$ cat src/rtl/mem_arbiter.sv
// mem_arbiter: round-robin arbiter that puts the I-cache and D-cache miss controllers onto one
// pipelined main memory, holding the grant for a whole burst and routing read data back to its issuer.
module mem_arbiter #(
    parameter int ADDR_WIDTH      = 16,
    parameter int DATA_WIDTH      = 16,
    parameter int READ_LATENCY    = 4,
    parameter int MAX_OUTSTANDING = READ_LATENCY
) (
    input  logic                  clk,
    input  logic                  rst_n,
    input  logic                  i_req,
    input  logic                  i_wr,
    input  logic [ADDR_WIDTH-1:0] i_addr,
    input  logic [DATA_WIDTH-1:0] i_wdata,
    output logic                  i_gnt,
    output logic                  i_ready,
    output logic [DATA_WIDTH-1:0] i_rdata,
    output logic                  i_rvalid,
    input  logic                  d_req,
    input  logic                  d_wr,
    input  logic [ADDR_WIDTH-1:0] d_addr,
    input  logic [DATA_WIDTH-1:0] d_wdata,
    output logic                  d_gnt,
    output logic                  d_ready,
    output logic [DATA_WIDTH-1:0] d_rdata,
    output logic                  d_rvalid,
    output logic                  mem_enable,
    output logic                  mem_wr,
    output logic [ADDR_WIDTH-1:0] mem_addr,
    output logic [DATA_WIDTH-1:0] mem_wdata,
    input  logic [DATA_WIDTH-1:0] mem_rdata,
    input  logic                  mem_rvalid
);
    typedef enum logic [1:0] {IDLE, GRANT_I, GRANT_D, DRAIN} state_t;
    localparam int CW = $clog2(MAX_OUTSTANDING + 1);

    state_t                state, state_next;
    logic [CW-1:0]         count, count_next;
    logic                  owner, owner_next;           // 1 = D-cache
    logic                  last_owner, last_owner_next;
    logic                  granted, full, issue, retire;
    logic                  x_req, x_wr;
    logic [ADDR_WIDTH-1:0] x_addr;
    logic [DATA_WIDTH-1:0] x_wdata;

    always_ff @(posedge clk or negedge rst_n) begin
        if (!rst_n) begin
            state      <= IDLE;
            count      <= '0;
            owner      <= 1'b1;
            last_owner <= 1'b0;
        end else begin
            state      <= state_next;
            count      <= count_next;
            owner      <= owner_next;
            last_owner <= last_owner_next;
        end
    end

    assign granted = state == GRANT_I || state == GRANT_D;
    assign x_req   = state == GRANT_D ? d_req : i_req;
    assign x_wr    = state == GRANT_D ? d_wr : i_wr;
    assign x_addr  = state == GRANT_D ? d_addr : i_addr;
    assign x_wdata = state == GRANT_D ? d_wdata : i_wdata;
    // a return in the same cycle frees a slot, so a full pipeline keeps issuing
    assign full       = count == CW'(MAX_OUTSTANDING) && !mem_rvalid;
    assign issue      = mem_enable && !mem_wr;
    assign retire     = mem_rvalid && count != '0;
    assign count_next = count + CW'(issue) - CW'(retire);

    always_comb begin
        state_next      = state;
        owner_next      = owner;
        last_owner_next = last_owner;
        case (state)
            IDLE: begin
                if (d_req && (!i_req || !last_owner)) begin
                    state_next = GRANT_D;
                    owner_next = 1'b1;
                end else if (i_req) begin
                    state_next = GRANT_I;
                    owner_next = 1'b0;
                end
            end
            GRANT_I, GRANT_D: begin
                if (!x_req) begin
                    state_next      = (count == '0 && !issue) ? IDLE : DRAIN;
                    last_owner_next = state == GRANT_D;
                end
            end
            DRAIN: state_next = count_next == '0 ? IDLE : DRAIN;
            default: state_next = IDLE;
        endcase
    end

    always_comb begin
        i_gnt      = state == GRANT_I;
        d_gnt      = state == GRANT_D;
        i_ready    = i_gnt && !full;
        d_ready    = d_gnt && !full;
        mem_enable = granted && x_req && !full;
        mem_wr     = mem_enable && x_wr;
        mem_addr   = granted ? {x_addr[ADDR_WIDTH-1:1], 1'b0} : '0;
        mem_wdata  = granted ? x_wdata : '0;
        i_rvalid   = retire && !owner;
        d_rvalid   = retire && owner;
    end

    assign i_rdata = mem_rdata;
    assign d_rdata = mem_rdata;
endmodule
$ cat config.mk
export PLATFORM = ihp-sg13g2
export DESIGN_NAME = mem_arbiter
export DESIGN_NICKNAME = d
export VERILOG_FILES = /design/src/rtl/mem_arbiter.sv
export SDC_FILE = /design/constraint.sdc
export NUM_CORES = 1
export LEC_CHECK = 0
export ABC_AREA = 0
export BUFFER_PORTS_ARGS = -buffer_cell sg13g2_buf_4
export CAP_MARGIN = 40
export CORE_ASPECT_RATIO = 1.1
export CORE_MARGIN = 20
export CORE_UTILIZATION = 32
export CTS_CLUSTER_DIAMETER = 40
export DETAILED_ROUTE_END_ITERATION = 7
export GPL_TIMING_DRIVEN = 0
export HOLD_SLACK_MARGIN = 0.03
export PLACE_DENSITY_LB_ADDON = 0.2
export SETUP_SLACK_MARGIN = 0.4
export SYNTH_ARGS = -nofsm -noshare
export SYNTH_HDL_FRONTEND = slang
export SYNTH_SLANG_ARGS = --single-unit
$ cat constraint.sdc
create_clock -name clk -period 1 [get_ports clk]
set_clock_uncertainty 0.15 [all_clocks]
set_input_delay 0 -clock clk [delete_from_list [all_inputs] [get_ports clk]]
set_output_delay 0 -clock clk [all_outputs]
set_load 0.05 [all_outputs]
==> results of run 1 <==
[layout make-up]
type / instances / share of cell area
sequential: 7 / 0.06045
buffer: 44 / 0.1039
clock buffer: 3 / 0.007557
clock inverter: 1 / 0.0009446
tie: 1 / 0.001259
multi-input combinational: 99 / 0.1895
timing repair buffer: 183 / 0.5853
inverter: 38 / 0.05101
[metrics by stage]
step / cells / power [mW] / instance area, um^2 / setup slack (ps)
after floorplan: 189 / 2.819 / 2166 / -86.94
after global placement: 328 / 3.956 / 4184 / -139.9
after detailed placement: 339 / 4.035 / 4264 / -596.4
after CTS: 367 / 6.007 / 5577 / -248.6
after global routing: 376 / 6.813 / 5763 / -432.7
final: 376 / 6.692 / 5763 / -390.2
[cell families (layout without fill, tap and decap cells)]
family / after synthesis / count (layout) / synth area share
AO/OA/AOI/OAI: 53 / 53 / 0.2786
AND/OR/NAND/NOR: 41 / 41 / 0.1979
buffers and inverters: 82 / 269 / 0.3015
flip-flops: 7 / 7 / 0.1748
multiplexers: 3 / 3 / 0.02867
XOR/XNOR: 2 / 2 / 0.01480
other: 1 / 1 / 0.003699
[sequential cells by signal (all words and copies together) (netlist names)]
signal / cells
last_owner: 1
state: 2
owner: 1
count: 3
[per-layer routing]
| layer | up-vias | part of all wire | global-route usage |
|---|---|---|---|
| Metal3 | 289 | 0.39 | 0.1845 |
| Metal5 | - | 0.0011 | 0 |
| Metal1 | 975 | - | - |
| Metal2 | 1224 | 0.46 | 0.3793 |
| Metal4 | 6 | 0.15 | 0.01476 |
[worst min path at each step]
stage | from | slack (ps) | to | depth (start not counted)
finish | rst_n | -100 | state[1] | 1
global route | rst_n | -110 | state[1] | 1
CTS | rst_n | -100 | last_owner | 1
detailed placement | mem_rdata[10] | 4 | d_rdata[10] | 2
global placement | mem_rdata[7] | 3 | d_rdata[7] | 2
floorplan | rst_n | -50 | count[0] | 0
[layout by cell type, fill, tap and decap left out, types with 2 or more instances in the layout]
cell             Yosys  layout
sg13g2_inv_8         0       2
sg13g2_buf_4         1     104
sg13g2_buf_2         5       4
sg13g2_a22oi_1      35      35
sg13g2_buf_1        35      49
sg13g2_nand2_1       6       6
sg13g2_xnor2_1       2       2
sg13g2_inv_2         0      31
sg13g2_a21oi_1       7       3
sg13g2_inv_1        38       5
sg13g2_nor2_1        7       3
sg13g2_buf_8         3      55
sg13g2_nand3_1       4       4
sg13g2_a21oi_2       0       4
sg13g2_or3_1         2       2
sg13g2_nor2_2        2       6
sg13g2_nor2b_2       2       4
sg13g2_and2_1        4       3
sg13g2_dfrbpq_1      7       4
sg13g2_o21ai_1      10      10
sg13g2_nor2b_1       5       3
sg13g2_nor3_2        1       3
sg13g2_mux2_1        2       2
sg13g2_buf_16        0      18
sg13g2_dfrbpq_2      0       3
[report_power, final]
part	internal (mW)	switching, mW
clock	0.113	0.0992
sequential	0.507	0.0781
combinational	3.08	2.81
total	3.70	2.99
[repair_timing]
action | 4_1_cts | 5_1_grt
gates resized for setup | 113 | 13
endpoints found under the hold margin | 46 | 39
setup endpoints to repair | 46 | 46
setup buffers | 24 | 9
pin swaps | 46 | 24
==> summary.md, run 1 <==
• **number of warnings issued by yosys** 1
• **Post-Route Hold Slack** -101.0 ps
• **pins over their fanout limit** 0
• **post-synthesis sequential area ratio** 0.1748
• **area taken by multi-input logic gates** 0.001092 mm^2
• **number of levels the H-tree was split into** 1
• **Congestion Overflow GR** 0
• **Max Transition Viols Final** 0
• **clock period minus worst slack** 1390 ps
• **Area contributors post-synth** sg13g2_a22oi_1 (19%), sg13g2_dfrbpq_1 (17%), sg13g2_buf_1 (13%)
• **via count of the first global-routing pass** 2159
• **number of antenna diodes** 0
• **failing checks** hold timing, setup timing
• **area fraction of the dominant cell type after synthesis** 0.1935
• **most frequently used cell type in the post-synthesis netlist** sg13g2_inv_1
• **internal reg-to-reg setup slack** -380 ps
• **Max Buffers Root-to-Sink** 2
• **unrepaired setup endpoints after global routing** true
• **number of placement rows** 21
• **power per cell area** 1161 mW/mm^2
• **number of buffers added by the clock tree synthesis step** 3
• **number of detailed-routing iterations run before antenna repair** 5
• **drt wl/cell** 43.55 um
• **r2r startpoint** state[0]
• **routed length on Metal2** 7490 um
• **post-synthesis instance area** 0.001963 mm^2
• **number of buffer cells added on primary ports** 139
• **largest delay contributor family on the critical path** buffers and inverters
• **fill cell instance count of the final layout** 55
• **cell types with the highest counts after synthesis** sg13g2_inv_1 (38), sg13g2_a22oi_1 (35), sg13g2_buf_1 (35)
• **initial antenna violation count** 0
• **crit start category** register
• **post-route worst setup slack** -390.2 ps
• **P_leak** 133.3 nW
• **utilization after layout** 0.9757
• **sum of buffers and inverters on the critical path** 8
• **master cell of the clock root buffer** sg13g2_buf_4
• **final critical-path share of the clock period** 1.390
• **endpoint of the most critical register-to-register path** count[2]
• **status** finished, violations left
• **initial cell density of the core** 0.3324
• **nets** 464
• **WL final** 16380 um
• **worst IR drop on VDD** 10.34 mV
• **core region area** 0.005906 mm^2
• **width of the die** 114.7 um
• **depth of the worst register-to-register path** 10
• **launch point of the critical path** state[0]
• **tap cells** 0
• **CP Capture Point** mem_addr[9]
• **Syn Area/Cell** 10.39 um^2
• **count of antenna-violating nets left after detailed routing** 0
• **Overall Global Routing Usage** 0.1379
• **clock-pin transition on the worst setup and hold timing paths** 40 ps
• **Hold/Removal Path Class** in -> async
• **area growth from synthesis to layout** 193.5%
• **flip-flop and latch area** 348.4 um^2
• **arrival time worst endpoint** 1240 ps
• **critical path class** reg -> out
• **number of instances in the synthesized netlist** 189
• **fraction of layout instances using a drive strength above 1** 0.6356
• **DRC violations left** 0
• **starting DRC count in detailed routing** 315
• **crit-path cells** buf_8, buf_1, buf_2, nor2_2, buf_8, buf_16, buf_1, a22oi_1, inv_2, buf_8
• **floorplan die area** 0.01401 mm^2
• **final hold violation count** 10
• **largest net degree at the start of global routing** 9
• **Yosys reg bits** 7
• **Least-Margin Pin Slew** 242.2 ps
• **Main synth FF type** sg13g2_dfrbpq_1
• **number of library cell types mapped by synthesis** 29
• **DR vias** 2494
• **Metal4 routed wirelength** 2445 um
• **maximum cell stage delay along the critical path** 180 ps
• **Critical-path top delay cell** sg13g2_dfrbpq_1
• **global-route wire length before repair** 19610 um
• **TNS Setup** -13600 ps
• **insertion delay to the later sink of the worst-skew pair** 170 ps
• **dpl hpwl** 8265 um
• **CP Max Fanout** 5
• **via density per instance** 6.633
• **nets in the synthesized netlist** 276
• **Critical Path End Type** output pin
• **I/O pin count** 159
• **Maximum Capacitance Violations** 0
• **Final setup viols** 43
• **critical path depth in cells** 10
• **Worst path most repeated cell** sg13g2_buf_8
• **fmax** 719.3 MHz
• **clk sink count** 7
• **Metal3 routed WL** 6421 um
• **last weighted congestion value of the routability-driven placer** 0.6118
• **cell taking the most area after synthesis** sg13g2_a22oi_1
• **CTS tree** done
• **worst-case headroom to the max-slew limit** 0.9034
• **required time reported for the critical path endpoint** 850 ps
• **die boundary height** 122.2 um
(Power assumes the default switching activity.)
==> run 2, diff against run 1 <==
CELL_PAD_IN_SITES_DETAIL_PLACEMENT = 1   (was unset)
CELL_PAD_IN_SITES_GLOBAL_PLACEMENT = 1   (was unset)
CORE_UTILIZATION = 19   (was 32)
==> run 2 against run 1 <==
  * The run still ends with hold timing, setup timing unresolved
  * Combinational power fell by 2%
  * Sequential power fell by 2%
  * First-iteration DRC count decreased by 71%
  * Global-route usage decreased by 6.5 points
  * Fmax rose by 6.1%
==> summary.md, run 2 (synthesis gave the netlist of run 1 again) <==
• **WL final** 11780 um
• **DR vias** 1840
• **share of power burned in combinational logic** 0.884
• **most frequent cells in the layout** sg13g2_buf_4 (104), sg13g2_buf_8 (52), sg13g2_buf_1 (50)
• **number of levels the H-tree was split into** 1
• **Hold/Removal Path Class** in -> async
• **post-route worst setup slack** -310.9 ps
• **critical path class** reg -> reg
• **power per cell area** 1114 mW/mm^2
• **number of detailed-routing iterations run before antenna repair** 4
• **CTS tree** done
• **crit start category** register
• **clock-pin transition on the worst setup and hold timing paths** 30 ps
• **crit-path cells** buf_8, buf_16, and2_1, a22oi_1, buf_4, buf_1, buf_1, nand3_1, a22oi_1, nor2_1
• **count of antenna-violating nets left after detailed routing** 0
• **pins over their fanout limit** 0
• **Post-Route Hold Slack** -99.42 ps
• **initial antenna violation count** 0
• **flip-flop and latch area** 348.4 um^2
• **switching share of power** 0.4133
• **largest net degree at the start of global routing** 9
• **Max Buffers Root-to-Sink** 2
• **fraction of layout instances using a drive strength above 1** 0.6289
• **arrival time worst endpoint** 1210 ps
• **core region area** 0.009847 mm^2
• **Congestion Overflow GR** 0
• **Critical-path top delay cell** sg13g2_dfrbpq_2
• **global-route wire length before repair** 15850 um
• **via count of the first global-routing pass** 1859
• **flip-flop count of the largest register, all copies and words added** 3
• **number of buffers added by the clock tree synthesis step** 3
• **dpl hpwl** 9090 um
• **area taken by multi-input logic gates** 0.001076 mm^2
• **master cell of the clock root buffer** sg13g2_buf_4
• **nets** 468
• **drt wl/cell** 30.99 um
• **final critical-path share of the clock period** 1.311
• **clock period minus worst slack** 1311 ps
• **Final setup viols** 45
• **Least-Margin Pin Slew** 173.6 ps
• **required time reported for the critical path endpoint** 900 ps
• **last weighted congestion value of the routability-driven placer** 0.6159
• **I/O pin count** 159
• **biggest registers after layout** count x3, state x2
• **insertion delay to the later sink of the worst-skew pair** 160 ps
• **clk sink count** 7
• **Post-Place Cell Area** 0.004264 mm^2
• **unrepaired setup endpoints after global routing** true
• **Flop pwr share** 0.088
• **P_leak** 306.1 nW
• **placement-stage worst setup slack** -645.8 ps
• **maximum cell stage delay along the critical path** 190 ps
• **width of the die** 136.9 um
• **total instance count after detailed placement** 339
• **failing checks** hold timing, setup timing
• **starting DRC count in detailed routing** 90
• **post-layout instance area** 0.005846 mm^2
• **net switching power of the design** 2.692 mW
• **Most flops, register** count
• **fmax** 762.8 MHz
• **final hold violation count** 11
• **most common cell after layout, fill and taps aside** sg13g2_buf_4
• **Overall Global Routing Usage** 0.07285
• **die boundary height** 146.6 um
• **worst IR drop on VDD** 9.426 mV
• **part of the total power dissipated in the clock network** 0.028
• **DRC violations left** 0
• **Critical Path End Type** register
• **initial cell density of the core** 0.1994
• **number of antenna diodes** 0
• **fill cell instance count of the final layout** 651
• **area growth from synthesis to layout** 197.8%
• **status** finished, violations left
• **via density per instance** 4.842
• **worst-case headroom to the max-slew limit** 0.9308
• **internal power component** 3.821 mW
• **Layout Cells excl Fill** 380
• **number of buffer cells added on primary ports** 139
• **floorplan die area** 0.02007 mm^2
• **CP Max Fanout** 7
• **number of placement rows** 27
• **Maximum Capacitance Violations** 0
• **Max Transition Viols Final** 0
• **tap cells** 0
-- run 2: worst paths after layout --
| path | startpoint | end | slack, ps | cells after the start |
|---|---|---|---|---|
| max | state[0] | state[1] | -310 | 10 |
| min | rst_n | last_owner | -100 | 1 |
| max reg2reg | state[0] | state[1] | -310 | 10 |
| min reg2reg | owner | owner | 180 | 2 |
| max in group asynchronous | rst_n | count[2] | 780 | 1 |
| min in group clk | d_req | state[1] | -100 | 3 |
-- run 2: critical path: cells and delay by family (launching register included) --
| family | cells | cell delay, ps |
|---|---|---|
| AOI/OAI and AO/OA | 2 | 210 |
| buffers and inverters | 5 | 450 |
| DFF | 1 | 190 |
| and+or+nand+nor | 3 | 200 |
-- run 2: area by class of cell --
| type | count | area share |
|---|---|---|
| Tie cell | 1 | 0.001241 |
| Inverter | 38 | 0.05028 |
| Multi-Input combinational cell | 99 | 0.1840 |
| Clock buffer | 3 | 0.007449 |
| Sequential cell | 7 | 0.05959 |
| Timing Repair Buffer | 187 | 0.5940 |
| Buffer | 44 | 0.1024 |
| Clock inverter | 1 | 0.0009311 |
-- run 2: power groups by stage --
stage,Sequential (mW),Combinational (mW),Clock [mW]
finish,0.575,5.76,0.181
CTS,0.568,5.24,0.191
floorplan,0.546,2.27,0
global placement,0.566,3.45,0
global route,0.583,5.98,0.202
detailed placement,0.565,3.53,0
-- run 2: what timing repair did --
item                                    CTS  global route
endpoints found under the setup margin   46            46
pin swaps                                44            20
cloned                                    0             0
gates resized for setup                 108            22
setup buffers                            22            15
endpoints found under the hold margin    45            45
-- run 2: layer usage --
metal	track usage	wire length [um]
Metal5	0	0
Metal4	0	112
Metal2	0.1974	6840
Metal3	0.1063	4823
-- run 2: per-stage QoR --
stage          utilization  power [mW]  setup TNS [ps]  hold slack, ps
3_5_place_dp        0.4330       4.094          -20650           4.227
6_report            0.5937       6.513           -9186          -99.42
4_1_cts             0.5626       5.995           -8125          -99.83
3_3_place_gp        0.4249       4.012           -3170           2.992
5_1_grt             0.5937       6.765          -11640          -102.9
2_1_floorplan            -       2.819          -354.2          -52.99
==> run 3, diff against run 2 <==
GPL_TIMING_DRIVEN = unset   (was 0)
==> run 3 against run 2 <==
  * The flow still finishes with violations (hold timing, setup timing)
  * Hold slack worse by 4.0 ps
  * Worst setup slack improved by 150 ps
  * Flip-flop and latch count is the same
  * Global-route usage decreased by 0.75 points
  * Critical path depth decreased by 4
  * Die area did not move
  * Wire length shrank 16%
  * Clock power rose by 8%
  * Largest power group unchanged
  * Highest routed layer unchanged
==> summary.md, run 3 (synthesis gave the netlist of run 1 again) <==
• **maximum cell stage delay along the critical path** 210 ps
• **fmax** 864.2 MHz
• **P_leak** 357.1 nW
• **sum of buffers and inverters on the critical path** 1
• **Worst path most repeated cell** sg13g2_a22oi_1
• **Overall Global Routing Usage** 0.06530
• **initial cell density of the core** 0.1994
• **number of placement rows** 27
• **worst-case headroom to the max-slew limit** 0.8292
• **failing checks** hold timing, setup timing
• **via density per instance** 5.063
• **fill cell instance count of the final layout** 690
• **number of buffers added by the clock tree synthesis step** 3
• **most frequent cells in the layout** sg13g2_buf_4 (72), sg13g2_buf_8 (50), sg13g2_a22oi_1 (35)
• **largest delay contributor family on the critical path** compound AO/OA/AOI/OAI gates
• **flip-flop count of the largest register, all copies and words added** 3
• **number of buffer cells added on primary ports** 107
• **pins over their fanout limit** 0
• **Maximum Capacitance Violations** 0
• **number of detailed-routing iterations run before antenna repair** 4
• **DRC violations left** 0
• **post-layout total power** 5.522 mW
• **floorplan die area** 0.02007 mm^2
• **clock-pin transition on the worst setup and hold timing paths** 40 ps
• **DR vias** 1615
• **Congestion Overflow GR** 0
• **I/O pin count** 159
• **global-route wire length before repair** 14220 um
• **final critical-path share of the clock period** 1.157
• **last weighted congestion value of the routability-driven placer** 0.6265
• **CP Max Fanout** 8
• **Final setup viols** 43
• **initial antenna violation count** 0
• **count of antenna-violating nets left after detailed routing** 0
• **TNS Setup** -4321 ps
• **required time reported for the critical path endpoint** 910 ps
• **largest net degree at the start of global routing** 9
• **die boundary height** 146.6 um
• **Critical-path top delay cell** sg13g2_dfrbpq_2
• **core region area** 0.009847 mm^2
• **clk sink count** 7
• **final hold violation count** 7
• **utilization after layout** 0.4776
• **power per cell area** 1174 mW/mm^2
• **nets** 407
• **starting DRC count in detailed routing** 49
• **number of antenna diodes** 0
• **dpl hpwl** 7948 um
• **biggest registers after layout** count x3, state x2
• **post-layout instance area** 0.004703 mm^2
• **Max Transition Viols Final** 0
• **Most flops, register** count
• **most common cell after layout, fill and taps aside** sg13g2_buf_4
• **Critical Path End Type** register
• **master cell of the clock root buffer** sg13g2_buf_4
• **arrival time worst endpoint** 1060 ps
• **clock period minus worst slack** 1157 ps
• **crit start category** register
• **tap cells** 0
• **drt wl/cell** 31.07 um
• **CTS Hold Bufs** 16
• **Post-Route Hold Slack** -103.5 ps
• **critical path class** reg -> reg
• **worst IR drop on VDD** 13.96 mV
• **width of the die** 136.9 um
• **crit-path cells** and2_1, a22oi_1, buf_8, mux2_2, a22oi_1, nor2_1
• **post-route worst setup slack** -157.1 ps
• **Least-Margin Pin Slew** 428.2 ps
• **unrepaired setup endpoints after global routing** true
• **via count of the first global-routing pass** 1762
• **number of levels the H-tree was split into** 1
• **Max Buffers Root-to-Sink** 2
• **fraction of layout instances using a drive strength above 1** 0.5893
• **insertion delay to the later sink of the worst-skew pair** 170 ps
• **CTS tree** done
• **area growth from synthesis to layout** 139.6%
• **status** finished, violations left
• **Post-Place Cell Area** 0.003524 mm^2
• **WL final** 9911 um
• **Hold/Removal Path Class** in -> async
## run 3: changes by cell type in the layout (fill, tap and decap cells not counted), sizes merged
| cell | before | now |
|---|---|---|
| dlygate4sd1 | 0 | 16 |
| buf | 234 | 157 |
## run 3: worst paths after layout
path | start | end | slack [ps] | cells past startpoint
worst max-delay path | state[0] | state[0] | -160 | 6
worst min-delay path | rst_n | owner | -100 | 1
worst max register to register | state[0] | state[0] | -160 | 6
worst min register to register | owner | owner | 180 | 2
max in group asynchronous | rst_n | count[1] | 780 | 1
min in group clk | d_req | state[1] | 0 | 4
## run 3: final cells by class
class / count / area (um^2) / area share
Timing Repair Buffer: 170 / 2945 / 0.6262
Tie cell: 1 / 7.258 / 0.001543
Sequential cell: 7 / 350.2 / 0.07446
Multi-Input combinational cell: 99 / 1063 / 0.2261
Inverter: 38 / 288.5 / 0.06134
Clock buffer: 3 / 43.55 / 0.009259
Clock inverter: 1 / 5.443 / 0.001157
## run 3: where the power goes
group          internal [mW]  total (mW)  switching, mW
clock                  0.113       0.196         0.0831
sequential             0.508       0.575         0.0673
combinational           2.43        4.75           2.32
total                   3.05        5.52           2.47
## run 3: repair_timing
item                                   in CTS  in global routing
endpoints found under the hold margin      43                  7
setup endpoints to repair                  46                 78
pin swaps                                  15                 30
setup buffers                               8                  3
gates resized for setup                    68                 54
## run 3: routing by layer
layer	vias to the layer above	wire (um)	share of wire	track usage
Metal1	862	-	-	-
Metal2	743	5768	0.58	0.1785
Metal3	10	4113	0.41	0.09416
Metal4	0	29	0.0029	0
Metal5	-	0	0	0
## run 3: metrics by stage
step | cells | worst slack (ps)
2_1_floorplan | 189 | -86.94
3_3_place_gp | 288 | -102.4
3_5_place_dp | 288 | -130.0
4_1_cts | 316 | -141.2
5_1_grt | 319 | -184.2
6_report | 319 | -157.1
